File: src/rtl/tx_pkg.sv
// Shared transmit-path definitions.
// Capture FSM encodings and the FIR output word width.
package tx_pkg;

  localparam int NB_DATA_DEF = 13;

  typedef enum logic [1:0] {
    IDLE = 2'b00,
    FILL = 2'b01,
    FULL = 2'b10,
    READ = 2'b11
  } cap_state_e;

endpackage

File: src/rtl/capture_ram.sv
// Simple dual-port sample RAM.
// One write port, one read port, registered read output.
module capture_ram
  import tx_pkg::*;
#(
  parameter int NB_DATA = NB_DATA_DEF,
  parameter int NB_ADDR = 4
) (
  input  logic               clock,
  input  logic               i_reset,
  input  logic               i_we,
  input  logic [NB_ADDR-1:0] i_waddr,
  input  logic [NB_DATA-1:0] i_wdata,
  input  logic               i_re,
  input  logic [NB_ADDR-1:0] i_raddr,
  output logic [NB_DATA-1:0] o_rdata
);

  logic [NB_DATA-1:0] mem [2**NB_ADDR];
  logic [NB_DATA-1:0] rdata_d;
  logic [NB_DATA-1:0] rdata_q;

  // Write port; contents survive reset.
  always_ff @(posedge clock) begin
    if (i_we) begin
      mem[i_waddr] <= i_wdata;
    end
  end

  // Read data holds unless a read is issued.
  always_comb begin
    rdata_d = rdata_q;
    if (i_re) begin
      rdata_d = mem[i_raddr];
    end
  end

  // Read output register.
  always_ff @(posedge clock) begin
    if (!i_reset) begin
      rdata_q <= '0;
    end else begin
      rdata_q <= rdata_d;
    end
  end

  assign o_rdata = rdata_q;

endmodule

File: src/rtl/fir_capture_ram.sv
// FIR output capture buffer.
// Arm, fill to depth, then sequential readout.
module fir_capture_ram
  import tx_pkg::*;
#(
  parameter int NB_DATA = NB_DATA_DEF,
  parameter int NB_ADDR = 4
) (
  input  logic               clock,
  input  logic               i_reset,
  input  logic               i_valid,
  input  logic [NB_DATA-1:0] i_data,
  input  logic               i_start,
  input  logic               i_rd_req,
  output logic [NB_DATA-1:0] o_rd_data,
  output logic               o_rd_valid,
  output logic               o_full,
  output logic [1:0]         o_state,
  output logic [NB_ADDR:0]   o_count
);

  localparam logic [NB_ADDR-1:0] LAST = '1;

  cap_state_e         state_d, state_q;
  logic [NB_ADDR-1:0] wr_ptr_d, wr_ptr_q;
  logic [NB_ADDR-1:0] rd_ptr_d, rd_ptr_q;
  logic [NB_ADDR:0]   count_d, count_q;
  logic               full_d, full_q;
  logic               rd_valid_d, rd_valid_q;
  logic               we;
  logic               re;

  // Next state, pointers and RAM strobes.
  always_comb begin
    state_d    = state_q;
    wr_ptr_d   = wr_ptr_q;
    rd_ptr_d   = rd_ptr_q;
    count_d    = count_q;
    full_d     = full_q;
    rd_valid_d = 1'b0;
    we         = 1'b0;
    re         = 1'b0;
    if (i_start && state_q != FILL) begin
      state_d  = FILL;
      wr_ptr_d = '0;
      count_d  = '0;
      full_d   = 1'b0;
    end else begin
      unique case (state_q)
        FILL: begin
          if (i_valid) begin
            we       = 1'b1;
            wr_ptr_d = wr_ptr_q + NB_ADDR'(1);
            count_d  = count_q + (NB_ADDR+1)'(1);
            if (wr_ptr_q == LAST) begin
              state_d  = FULL;
              rd_ptr_d = '0;
              full_d   = 1'b1;
            end
          end
        end
        FULL, READ: begin
          if (i_rd_req) begin
            re         = 1'b1;
            rd_valid_d = 1'b1;
            rd_ptr_d   = rd_ptr_q + NB_ADDR'(1);
            if (rd_ptr_q == LAST) begin
              state_d = IDLE;
              full_d  = 1'b0;
            end else begin
              state_d = READ;
            end
          end
        end
        default: begin
        end
      endcase
    end
  end

  // Control registers with synchronous reset.
  always_ff @(posedge clock) begin
    if (!i_reset) begin
      state_q    <= IDLE;
      wr_ptr_q   <= '0;
      rd_ptr_q   <= '0;
      count_q    <= '0;
      full_q     <= 1'b0;
      rd_valid_q <= 1'b0;
    end else begin
      state_q    <= state_d;
      wr_ptr_q   <= wr_ptr_d;
      rd_ptr_q   <= rd_ptr_d;
      count_q    <= count_d;
      full_q     <= full_d;
      rd_valid_q <= rd_valid_d;
    end
  end

  capture_ram #(
    .NB_DATA (NB_DATA),
    .NB_ADDR (NB_ADDR)
  ) u_ram (
    .clock   (clock),
    .i_reset (i_reset),
    .i_we    (we),
    .i_waddr (wr_ptr_q),
    .i_wdata (i_data),
    .i_re    (re),
    .i_raddr (rd_ptr_q),
    .o_rdata (o_rd_data)
  );

  assign o_rd_valid = rd_valid_q;
  assign o_full     = full_q;
  assign o_state    = state_q;
  assign o_count    = count_q;

endmodule
File: config.mk
export PLATFORM = asap7
export DESIGN_NAME = fir_capture_ram
export DESIGN_NICKNAME = d
export VERILOG_FILES = /design/src/rtl/tx_pkg.sv /design/src/rtl/capture_ram.sv /design/src/rtl/fir_capture_ram.sv
export SDC_FILE = /design/constraint.sdc
export NUM_CORES = 1
export LEC_CHECK = 0
export BUFFER_PORTS_ARGS = -buffer_cell BUFx2_ASAP7_75t_R
export CAP_MARGIN = 20
export CORE_AREA = 1 1 17.1 17.3
export CORNER = BC
export DETAILED_ROUTE_END_ITERATION = 10
export DIE_AREA = 0 0 18.1 18.3
export PLACE_DENSITY = 0.81
export SLEW_MARGIN = 5
export SYNTH_ARGS = -nofsm -noshare
export SYNTH_HDL_FRONTEND = slang
export SYNTH_SLANG_ARGS = --single-unit
File: constraint.sdc
# times in ps, capacitances in fF
create_clock -name clock -period 280 [get_ports clock]
set_clock_uncertainty 10 [all_clocks]
set_input_delay 28 -clock clock [delete_from_list [all_inputs] [get_ports clock]]
set_output_delay 28 -clock clock [all_outputs]
set_load 2 [all_outputs]
==> results.json, run 1 <==
{
  "status": "complete, no violations",
  "dr.pass1.iters": 4,
  "num_io_pins": 40,
  "internal-power_mw": 2.11,
  "hold_slack_ps": 2.96,
  "syn_area_per_cell_um2": 0.130,
  "combPwrFrac_pct": 8.1,
  "yosysWarnings": 1,
  "tritoncts": "built",
  "fin_crit_ps": 248,
  "numClockSinks": 238,
  "grt_max_degree": 78,
  "slew-limit-headroom_pct": 65.4,
  "hold_violations": 0,
  "slew_violations": 0,
  "start_util_pct": 60.6,
  "synthArstFlopShare_pct": 0,
  "grt_pass1_vias": 9454,
  "power_mw": 2.69,
  "gp_congestion": 0.584,
  "route.antenna.remaining_nets": 0,
  "end_kind": "register",
  "cts_buffers": 27,
  "drive_gt1_share_pct": 29.7,
  "syn-cell-area_um2": 157,
  "dp_cells": 1296,
  "start_kind": "register",
  "place_hpwl_um": 1950,
  "synth.largest_area_cell": "DFFHQNx1",
  "global_route.overflow_total": 0,
  "track_usage_pct": 11.1,
  "die_h_um": 18.3,
  "p_leak_nw": 114,
  "drcViolationCount": 0,
  "wire_per_inst_um": 2.22,
  "crit_path_frequent_cell": "OA21x2",
  "slowest_delay_ps": 46,
  "die_x_um": 18.1,
  "fin_nets": 1277,
  "fin_cells": 1398,
  "worstPathCellList": "BUFx6f > BUFx3 > AND2x2 > AO21x1 > OA21x2 > OA21x2 > OAI21x1",
  "synth_top_area_share_pct": 44.1,
  "num_rows": 60,
  "finalCritPeriodShare_pct": 88.6,
  "rsz0062_at_grt": "no",
  "cts_setup_buffers": 0,
  "synthCells": 1211,
  "wl_um": 3100,
  "grt_pass1_wl_um": 4850,
  "portBuffers": 39,
  "cp.arrival_ps": 300,
  "clk_pin_slew_ps": 13,
  "ys_seq_area_share_pct": 44.1,
  "power_frac_seq_pct": 52.0,
  "final_common_cell": "AO21x1",
  "core-area_um2": 260,
  "yosys-top-cells-area": "DFFHQNx1, AO21x1, NOR2x1",
  "via_per_inst": 7.60,
  "vias": 10620,
  "layout_common_cells": "AO21x1, DFFHQNx1, NOR2x1",
  "h-tree-depth": 1,
  "fin_tns_setup_ps": 0,
  "worst_pin_slew_ps": 111,
  "die_area_um2": 331,
  "insertion_delay_ps": 74,
  "power_density_nw_per_um2": 16000,
  "sw_frac_of_total_pct": 21.6,
  "path_max_fanout": 77,
  "antenna_cells": 0,
  "ir_worst_vdd_mv": 7.53,
  "slowest_stage": "DFFHQNx2",
  "yosys_register_bits": 238,
  "synthesis.nets": 1229,
  "p_clk_share_pct": 40.0,
  "synthFlopType": "DFFHQNx1",
  "crit_type": "reg2reg",
  "hold_class": "in2reg",
  "switching_power_mw": 0.583,
  "cts.repair.resized": 0,
  "cts.path.max_buffers": 3,
  "setup_viol": 0,
  "syn_to_final_growth_pct": 6.86,
  "utilization_pct": 64.7,
  "cp.required_ps": 332,
  "maxCapViolations": 0,
  "synth_cell_type_count": 34,
  "clockRootBuffer": "BUFx4",
  "first_iter_violations": 311,
  "fmax_ghz": 4.03
}
## cells in the mapped netlist, drive strengths merged (10+ instances only)
master	instances
AO21	240
DFFHQN	238
NOR2	158
NAND2	101
BUF	100
AND2	85
INV	70
OA21	66
OA211	36
AND3	24
OR3	15
AO221	14
OR4	11
OAI21	10
## worst max-delay path, delay by kind of cell (launching register included)
kind,cells,cell delay [ps]
buffers and inverters,2,75
AO/OA/AOI/OAI,4,55
flip-flops,1,46
AND/OR/NAND/NOR,1,22
## power groups by stage
stage	combinational, mW	sequential [mW]	clock (mW)
floorplan	0.182	1.44	0
global placement	0.198	1.44	0
detailed placement	0.199	1.44	0
CTS	0.217	1.40	1.08
global route	0.226	1.40	1.12
finish	0.217	1.40	1.08
## stage by stage
| step | worst slack [ps] | instance area, um2 |
|---|---|---|
| 3_3_place_gp | 49.7 | 157 |
| 4_1_cts | 42.6 | 168 |
| 5_1_grt | 30.4 | 168 |
| 3_5_place_dp | 49.1 | 157 |
| 2_1_floorplan | 74.6 | 157 |
| 6_report | 31.8 | 168 |
## path summary, 6_finish.rpt
kind	startpoint	to	slack, ps	cells past startpoint
setup reg to reg	rd_ptr_q[0]$_SDFFE_PN0P_	u_ram.o_rdata[8]$_SDFFE_PN0P_	32	7
setup / recovery	rd_ptr_q[0]$_SDFFE_PN0P_	u_ram.o_rdata[8]$_SDFFE_PN0P_	32	7
hold / removal	i_data[6]	u_ram.mem[4][6]$_DFFE_PP_	3	4
hold reg to reg	u_ram.mem[14][0]$_DFFE_PP_	u_ram.mem[14][0]$_DFFE_PP_	34	2
## sequential cells by signal, summed over array words and instances (netlist names)
signal and cells:
u_ram.mem 208, u_ram.o_rdata 13, o_count 5, rd_ptr_q 4, wr_ptr_q 4, o_state 2
o_full 1, o_rd_valid 1
## metal layers
layer,global-route usage (%),vias to the layer above,wire length [um]
M4,2.41,68,330
M5,2.08,2,81
M2,27.1,5765,1180
M7,0,-,0
M1,-,4173,-
M3,22.7,612,1510
M6,0,0,1
## what timing repair did
item	CTS	global route
endpoints found under the setup margin	0	0
hold buffers	54	0
hold endpoints to repair	229	0
## area by class of cell
cell class | count | area (um2)
fill | 1318 | 91.6
inverter | 70 | 3.16
tap | 120 | 3.50
timing repair buffer | 119 | 9.23
multi-input combinational | 803 | 75.8
sequential | 238 | 69.4
clock buffer | 48 | 7.07
## cell families (layout without fill, tap and decap cells)
| logic type | Yosys count | in the layout | synth area share (%) |
|---|---|---|---|
| DFF | 238 | 238 | 44.1 |
| and+or+nand+nor | 408 | 408 | 23.2 |
| xor gates and xnor gates | 2 | 2 | 0.204 |
| buffers and inverters | 170 | 237 | 7.75 |
| AOI/OAI and AO/OA | 393 | 393 | 24.7 |
Note: power is estimated with default switching activity, not from simulation.
==> run 2, diff against run 1 <==
--- a/config.mk
+++ b/config.mk
@@ -7,11 +7,11 @@
 export LEC_CHECK = 0
 export BUFFER_PORTS_ARGS = -buffer_cell BUFx2_ASAP7_75t_R
 export CAP_MARGIN = 20
-export CORE_AREA = 1 1 17.1 17.3
+export CORE_AREA = 1 1 17.9 18.1
 export CORNER = BC
 export DETAILED_ROUTE_END_ITERATION = 10
-export DIE_AREA = 0 0 18.1 18.3
-export PLACE_DENSITY = 0.81
+export DIE_AREA = 0 0 18.9 19.1
+export PLACE_DENSITY = 0.77
 export SLEW_MARGIN = 5
 export SYNTH_ARGS = -nofsm -noshare
 export SYNTH_HDL_FRONTEND = slang
==> constraint.sdc (replaced) <==
# times in ps, capacitances in fF
create_clock -name clock -period 210 [get_ports clock]
set_clock_uncertainty 10 [all_clocks]
set_input_delay 21 -clock clock [delete_from_list [all_inputs] [get_ports clock]]
set_output_delay 21 -clock clock [all_outputs]
set_load 2 [all_outputs]
==> results.json, run 2 (same netlist as run 1, synthesis figures left out) <==
{
  "fmax_ghz": 4.76,
  "end_kind": "register",
  "cp.arrival_ps": 268,
  "core-area_um2": 287,
  "finalCritPeriodShare_pct": 99.9,
  "drcViolationCount": 0,
  "slew-limit-headroom_pct": 75.8,
  "wl_um": 3150,
  "die_h_um": 19.1,
  "hold_violations": 0,
  "gp_congestion": 0.582,
  "drive_gt1_share_pct": 31.7,
  "fin_nets": 1315,
  "crit_type": "reg2reg",
  "place_hpwl_um": 2060,
  "die_area_um2": 361,
  "n_fill_cell": 1418,
  "cts.path.max_buffers": 3,
  "final_common_cell": "AO21x1",
  "portBuffers": 39,
  "route.antenna.remaining_nets": 0,
  "slew_violations": 0,
  "global_route.overflow_total": 0,
  "regMostFlops": "u_ram.mem",
  "track_usage_pct": 10.4,
  "fin_crit_ps": 210,
  "sw_frac_of_total_pct": 22.4,
  "fin_tns_setup_ps": 0,
  "grt_max_degree": 48,
  "tritoncts": "built",
  "antenna_cells": 0,
  "cts_buffers": 27,
  "maxCapViolations": 0,
  "first_iter_violations": 387,
  "rsz0062_at_grt": "yes",
  "power_density_nw_per_um2": 20100,
  "dr.pass1.iters": 4,
  "combPwrFrac_pct": 8.8,
  "start_kind": "register",
  "utilization_pct": 60.0,
  "setup_viol": 0,
  "clockRootBuffer": "BUFx4",
  "internal-power_mw": 2.68,
  "num_rows": 63,
  "ir_worst_vdd_mv": 7.98,
  "switching_power_mw": 0.771,
  "p_clk_share_pct": 37.1,
  "start_util_pct": 54.9,
  "grt_pass1_wl_um": 4900,
  "syn_to_final_growth_pct": 9.24,
  "clk_pin_slew_ps": 13,
  "vias": 10762,
  "p_leak_nw": 120,
  "worst_pin_slew_ps": 77.6,
  "layout_common_cells": "AO21x1, DFFHQNx1, NOR2x1",
  "status": "complete, no violations",
  "die_x_um": 18.9,
  "largest_register_ffs": 208,
  "via_per_inst": 7.48,
  "grt_pass1_vias": 9648,
  "power_frac_seq_pct": 54.1,
  "insertion_delay_ps": 74,
  "h-tree-depth": 1,
  "wire_per_inst_um": 2.19,
  "numClockSinks": 238,
  "hold_class": "in2reg",
  "path_max_fanout": 47,
  "num_io_pins": 40,
  "cp.required_ps": 268
}
run 2: cell types whose count changed in the layout (fill, tap and decap cells not counted), moves of 4 or more:
cell	delta
BUFx12	-4
BUFx4f	-4
BUFx6f	+19
BUFx3	+14
BUFx2	+8
run 2: per-layer routing:
metal	part of all wire, %	track usage, %	routed length [um]	vias up
M1	-	-	-	4246
M2	40	24.7	1250	5893
M3	50	22.1	1560	562
M4	8.5	1.69	268	61
M5	2.2	1.72	69	0
M6	0	0	0	0
M7	0	0	0	-
run 2: worst max-delay path: stages (launching register included):
cell and delay (ps):
DFFHQNx2 51, BUFx6f 27, OA211x2 47, OR3x1 22, AO21x1 18, AND3x1 12
run 2: power by group through the flow:
stage,combinational (mW),clock (mW),sequential [mW]
after CTS,0.301,1.28,1.87
after global placement,0.273,0,1.92
after floorplan,0.242,0,1.92
final,0.302,1.28,1.87
after detailed placement,0.276,0,1.92
after global routing,0.314,1.33,1.87
run 2: per-stage QoR:
step | std cells | area [um2] | power, mW | hold slack [ps] | setup slack (ps)
floorplan | 1211 | 157 | 2.16 | 14.6 | 4.56
global placement | 1335 | 161 | 2.19 | 34.0 | 5.75
detailed placement | 1335 | 161 | 2.20 | 33.8 | 2.43
CTS | 1437 | 172 | 3.45 | 2.00 | 1.81
global route | 1439 | 172 | 3.52 | 2.45 | -2.14
finish | 1439 | 172 | 3.45 | 4.85 | 0.115
run 2: what timing repair did:
action / CTS / global route
resized for setup: 0 / 5
setup endpoints to repair: 0 / 13
hold buffers: 57 / 0
setup buffers: 0 / 1
endpoints found under the hold margin: 237 / 0
run 2: layout make-up:
class	instances	area (um2)	share of cell area, %
Multi-Input combinational cell	803	75.9	44.1
Sequential cell	238	69.4	40.4
Timing Repair Buffer	157	13.7	7.98
Clock buffer	44	5.96	3.47
Tap cell	126	3.67	2.14
Inverter	70	3.16	1.84
Clock inverter	1	0.0729	0.0424
run 2: worst paths after layout:
check,slack [ps],depth (start not counted),endpoint,start
hold / removal,5,5,u_ram.mem[5][3]$_DFFE_PP_,i_data[3]
setup reg to reg,0.1,5,u_ram.o_rdata[3]$_SDFFE_PN0P_,rd_ptr_q[0]$_SDFFE_PN0P_
hold reg to reg,35,2,u_ram.mem[14][6]$_DFFE_PP_,u_ram.mem[14][6]$_DFFE_PP_
setup / recovery,0.1,5,u_ram.o_rdata[3]$_SDFFE_PN0P_,rd_ptr_q[0]$_SDFFE_PN0P_
==> run 3, diff against run 2 <==
==> constraint.sdc (replaced) <==
# times in ps, capacitances in fF
create_clock -name clock -period 176 [get_ports clock]
set_clock_uncertainty 10 [all_clocks]
set_input_delay 17.6 -clock clock [delete_from_list [all_inputs] [get_ports clock]]
set_output_delay 17.6 -clock clock [all_outputs]
set_load 0.5 [all_outputs]
==> results.json, run 3 (same netlist as run 1, synthesis figures left out) <==
{
  "status": "complete, but fails checks",
  "violations": "negative setup slack",
  "drive_gt1_share_pct": 47.1,
  "n_fill_cell": 1292,
  "num_rows": 63,
  "syn_to_final_growth_pct": 26.9,
  "core-area_um2": 287,
  "largest_register_ffs": 208,
  "h-tree-depth": 1,
  "reg2reg_depth": 7,
  "worst_slack_ps": -27.8,
  "dr.pass1.iters": 4,
  "gp_congestion": 0.589,
  "end_kind": "register",
  "r2r-end": "u_ram.mem[9][8]$_DFFE_PP_",
  "slew_violations": 0,
  "final_common_cell": "AO21x1",
  "clockRootBuffer": "BUFx4",
  "insertion_delay_ps": 76,
  "regMostFlops": "u_ram.mem",
  "place_hpwl_um": 2280,
  "wire_per_inst_um": 2.47,
  "cp.arrival_ps": 262,
  "numClockSinks": 238,
  "path_max_fanout": 7,
  "fmax_ghz": 4.91,
  "fin_tns_setup_ps": -4517,
  "postLayoutCellArea_um2": 200,
  "rsz0062_at_grt": "yes",
  "slew-limit-headroom_pct": 80.0,
  "start_util_pct": 54.9,
  "fin_crit_ps": 204,
  "hold_end": "u_ram.mem[3][2]$_DFFE_PP_",
  "hold_violations": 0,
  "use_m4_pct": 3.02,
  "die_x_um": 18.9,
  "start_kind": "register",
  "die_h_um": 19.1,
  "cp.required_ps": 234,
  "ir_worst_vdd_mv": 10.5,
  "antenna_cells": 0,
  "min_path_cells": 5,
  "tritoncts": "built",
  "global_route.overflow_total": 0,
  "p_leak_nw": 161,
  "cts.path.max_buffers": 3,
  "clk_pin_slew_ps": 12,
  "die_area_um2": 361,
  "worst_pin_slew_ps": 64.1,
  "rrSetupSlack_ps": -28,
  "via_per_inst": 7.65,
  "fin_nets": 1430,
  "grt_pass1_vias": 10820,
  "route.antenna.remaining_nets": 0,
  "grtUsagem3_pct": 26.2,
  "grt_max_degree": 29,
  "hold_start": "i_data[2]",
  "portBuffers": 39,
  "place_ws_ps": -31.4,
  "layout_common_cells": "AO21x1, DFFHQNx1, BUFx2",
  "num_io_pins": 40,
  "grt_pass1_wl_um": 5720,
  "crit_type": "reg2reg",
  "hold_class": "in2reg",
  "power_density_nw_per_um2": 22000,
  "finalCritPeriodShare_pct": 116,
  "track_usage_pct": 12.3,
  "vias": 11911,
  "drcViolationCount": 0,
  "setup_viol": 237,
  "maxCapViolations": 0,
  "grtUsagem2_pct": 28.1,
  "timing.rr.start": "o_state[0]$_SDFFE_PN0P_",
  "first_iter_violations": 415,
  "dpl_cell_area_um2": 172,
  "cts_buffers": 28,
  "wl_um": 3850,
  "grt.busiest_layer": "M2"
}
==> run 3: report_power, final <==
part           internal, mW  switching [mW]
sequential             2.17          0.0837
combinational         0.261           0.162
clock                 0.980           0.750
==> run 3: metrics by stage <==
stage / total power, mW / cells / hold WS, ps / util (%)
after global placement: 2.65 / 1391 / 34.0 / 59.9
after global routing: 4.48 / 1558 / -0.227 / 69.7
after floorplan: 2.59 / 1211 / 10.6 / -
final: 4.40 / 1558 / 1.35 / 69.7
after detailed placement: 2.65 / 1391 / 33.8 / 59.9
after CTS: 4.36 / 1537 / -32.0 / 67.2
==> run 3: area by class of cell <==
| type | count | area (um2) | area share, % |
|---|---|---|---|
| multi-input cells | 813 | 86.2 | 43.2 |
| flip-flops and latches | 238 | 69.5 | 34.8 |
| clock buffers | 50 | 7.16 | 3.58 |
| well taps | 126 | 3.67 | 1.84 |
| inverters | 70 | 3.31 | 1.66 |
| repair buffers | 261 | 29.8 | 14.9 |
==> run 3: worst max-delay path, cell delays in order, from the launching register on <==
cell and delay (ps):
DFFHQNx2 52, INVx5 9, AND4x2 33, BUFx6f 17, AND3x4 26, BUFx12f 17
NOR2x2 8, AO21x1 16
==> run 3: worst max-delay path by stage <==
stage	to	slack, ps	startpoint
floorplan	u_ram.mem[14][10]$_DFFE_PP_	-24	o_state[1]$_SDFFE_PP0P_
global placement	o_state[0]$_SDFFE_PN0P_	-27	o_state[0]$_SDFFE_PN0P_
detailed placement	o_state[0]$_SDFFE_PN0P_	-31	o_state[0]$_SDFFE_PN0P_
CTS	u_ram.mem[1][6]$_DFFE_PP_	-24	o_state[0]$_SDFFE_PN0P_
global route	u_ram.o_rdata[8]$_SDFFE_PN0P_	-32	rd_ptr_q[0]$_SDFFE_PN0P_
finish	u_ram.mem[9][8]$_DFFE_PP_	-28	o_state[0]$_SDFFE_PN0P_
==> run 3: repair_timing <==
action,CTS,global route
pin swaps,29,18
cloned,27,4
setup buffers,15,11
hold endpoints to repair,238,21
gates resized for setup,131,91
setup endpoints to repair,239,241
hold buffers,54,7
==> run 3: per-layer routing <==
layer	routed length (um)	share of wire, %	up-vias
M1	-	-	4490
M2	1340	35	6460
M3	1920	50	859
M4	479	12	102
M5	117	3.0	0
M6	0	0	0
M7	0	0	-
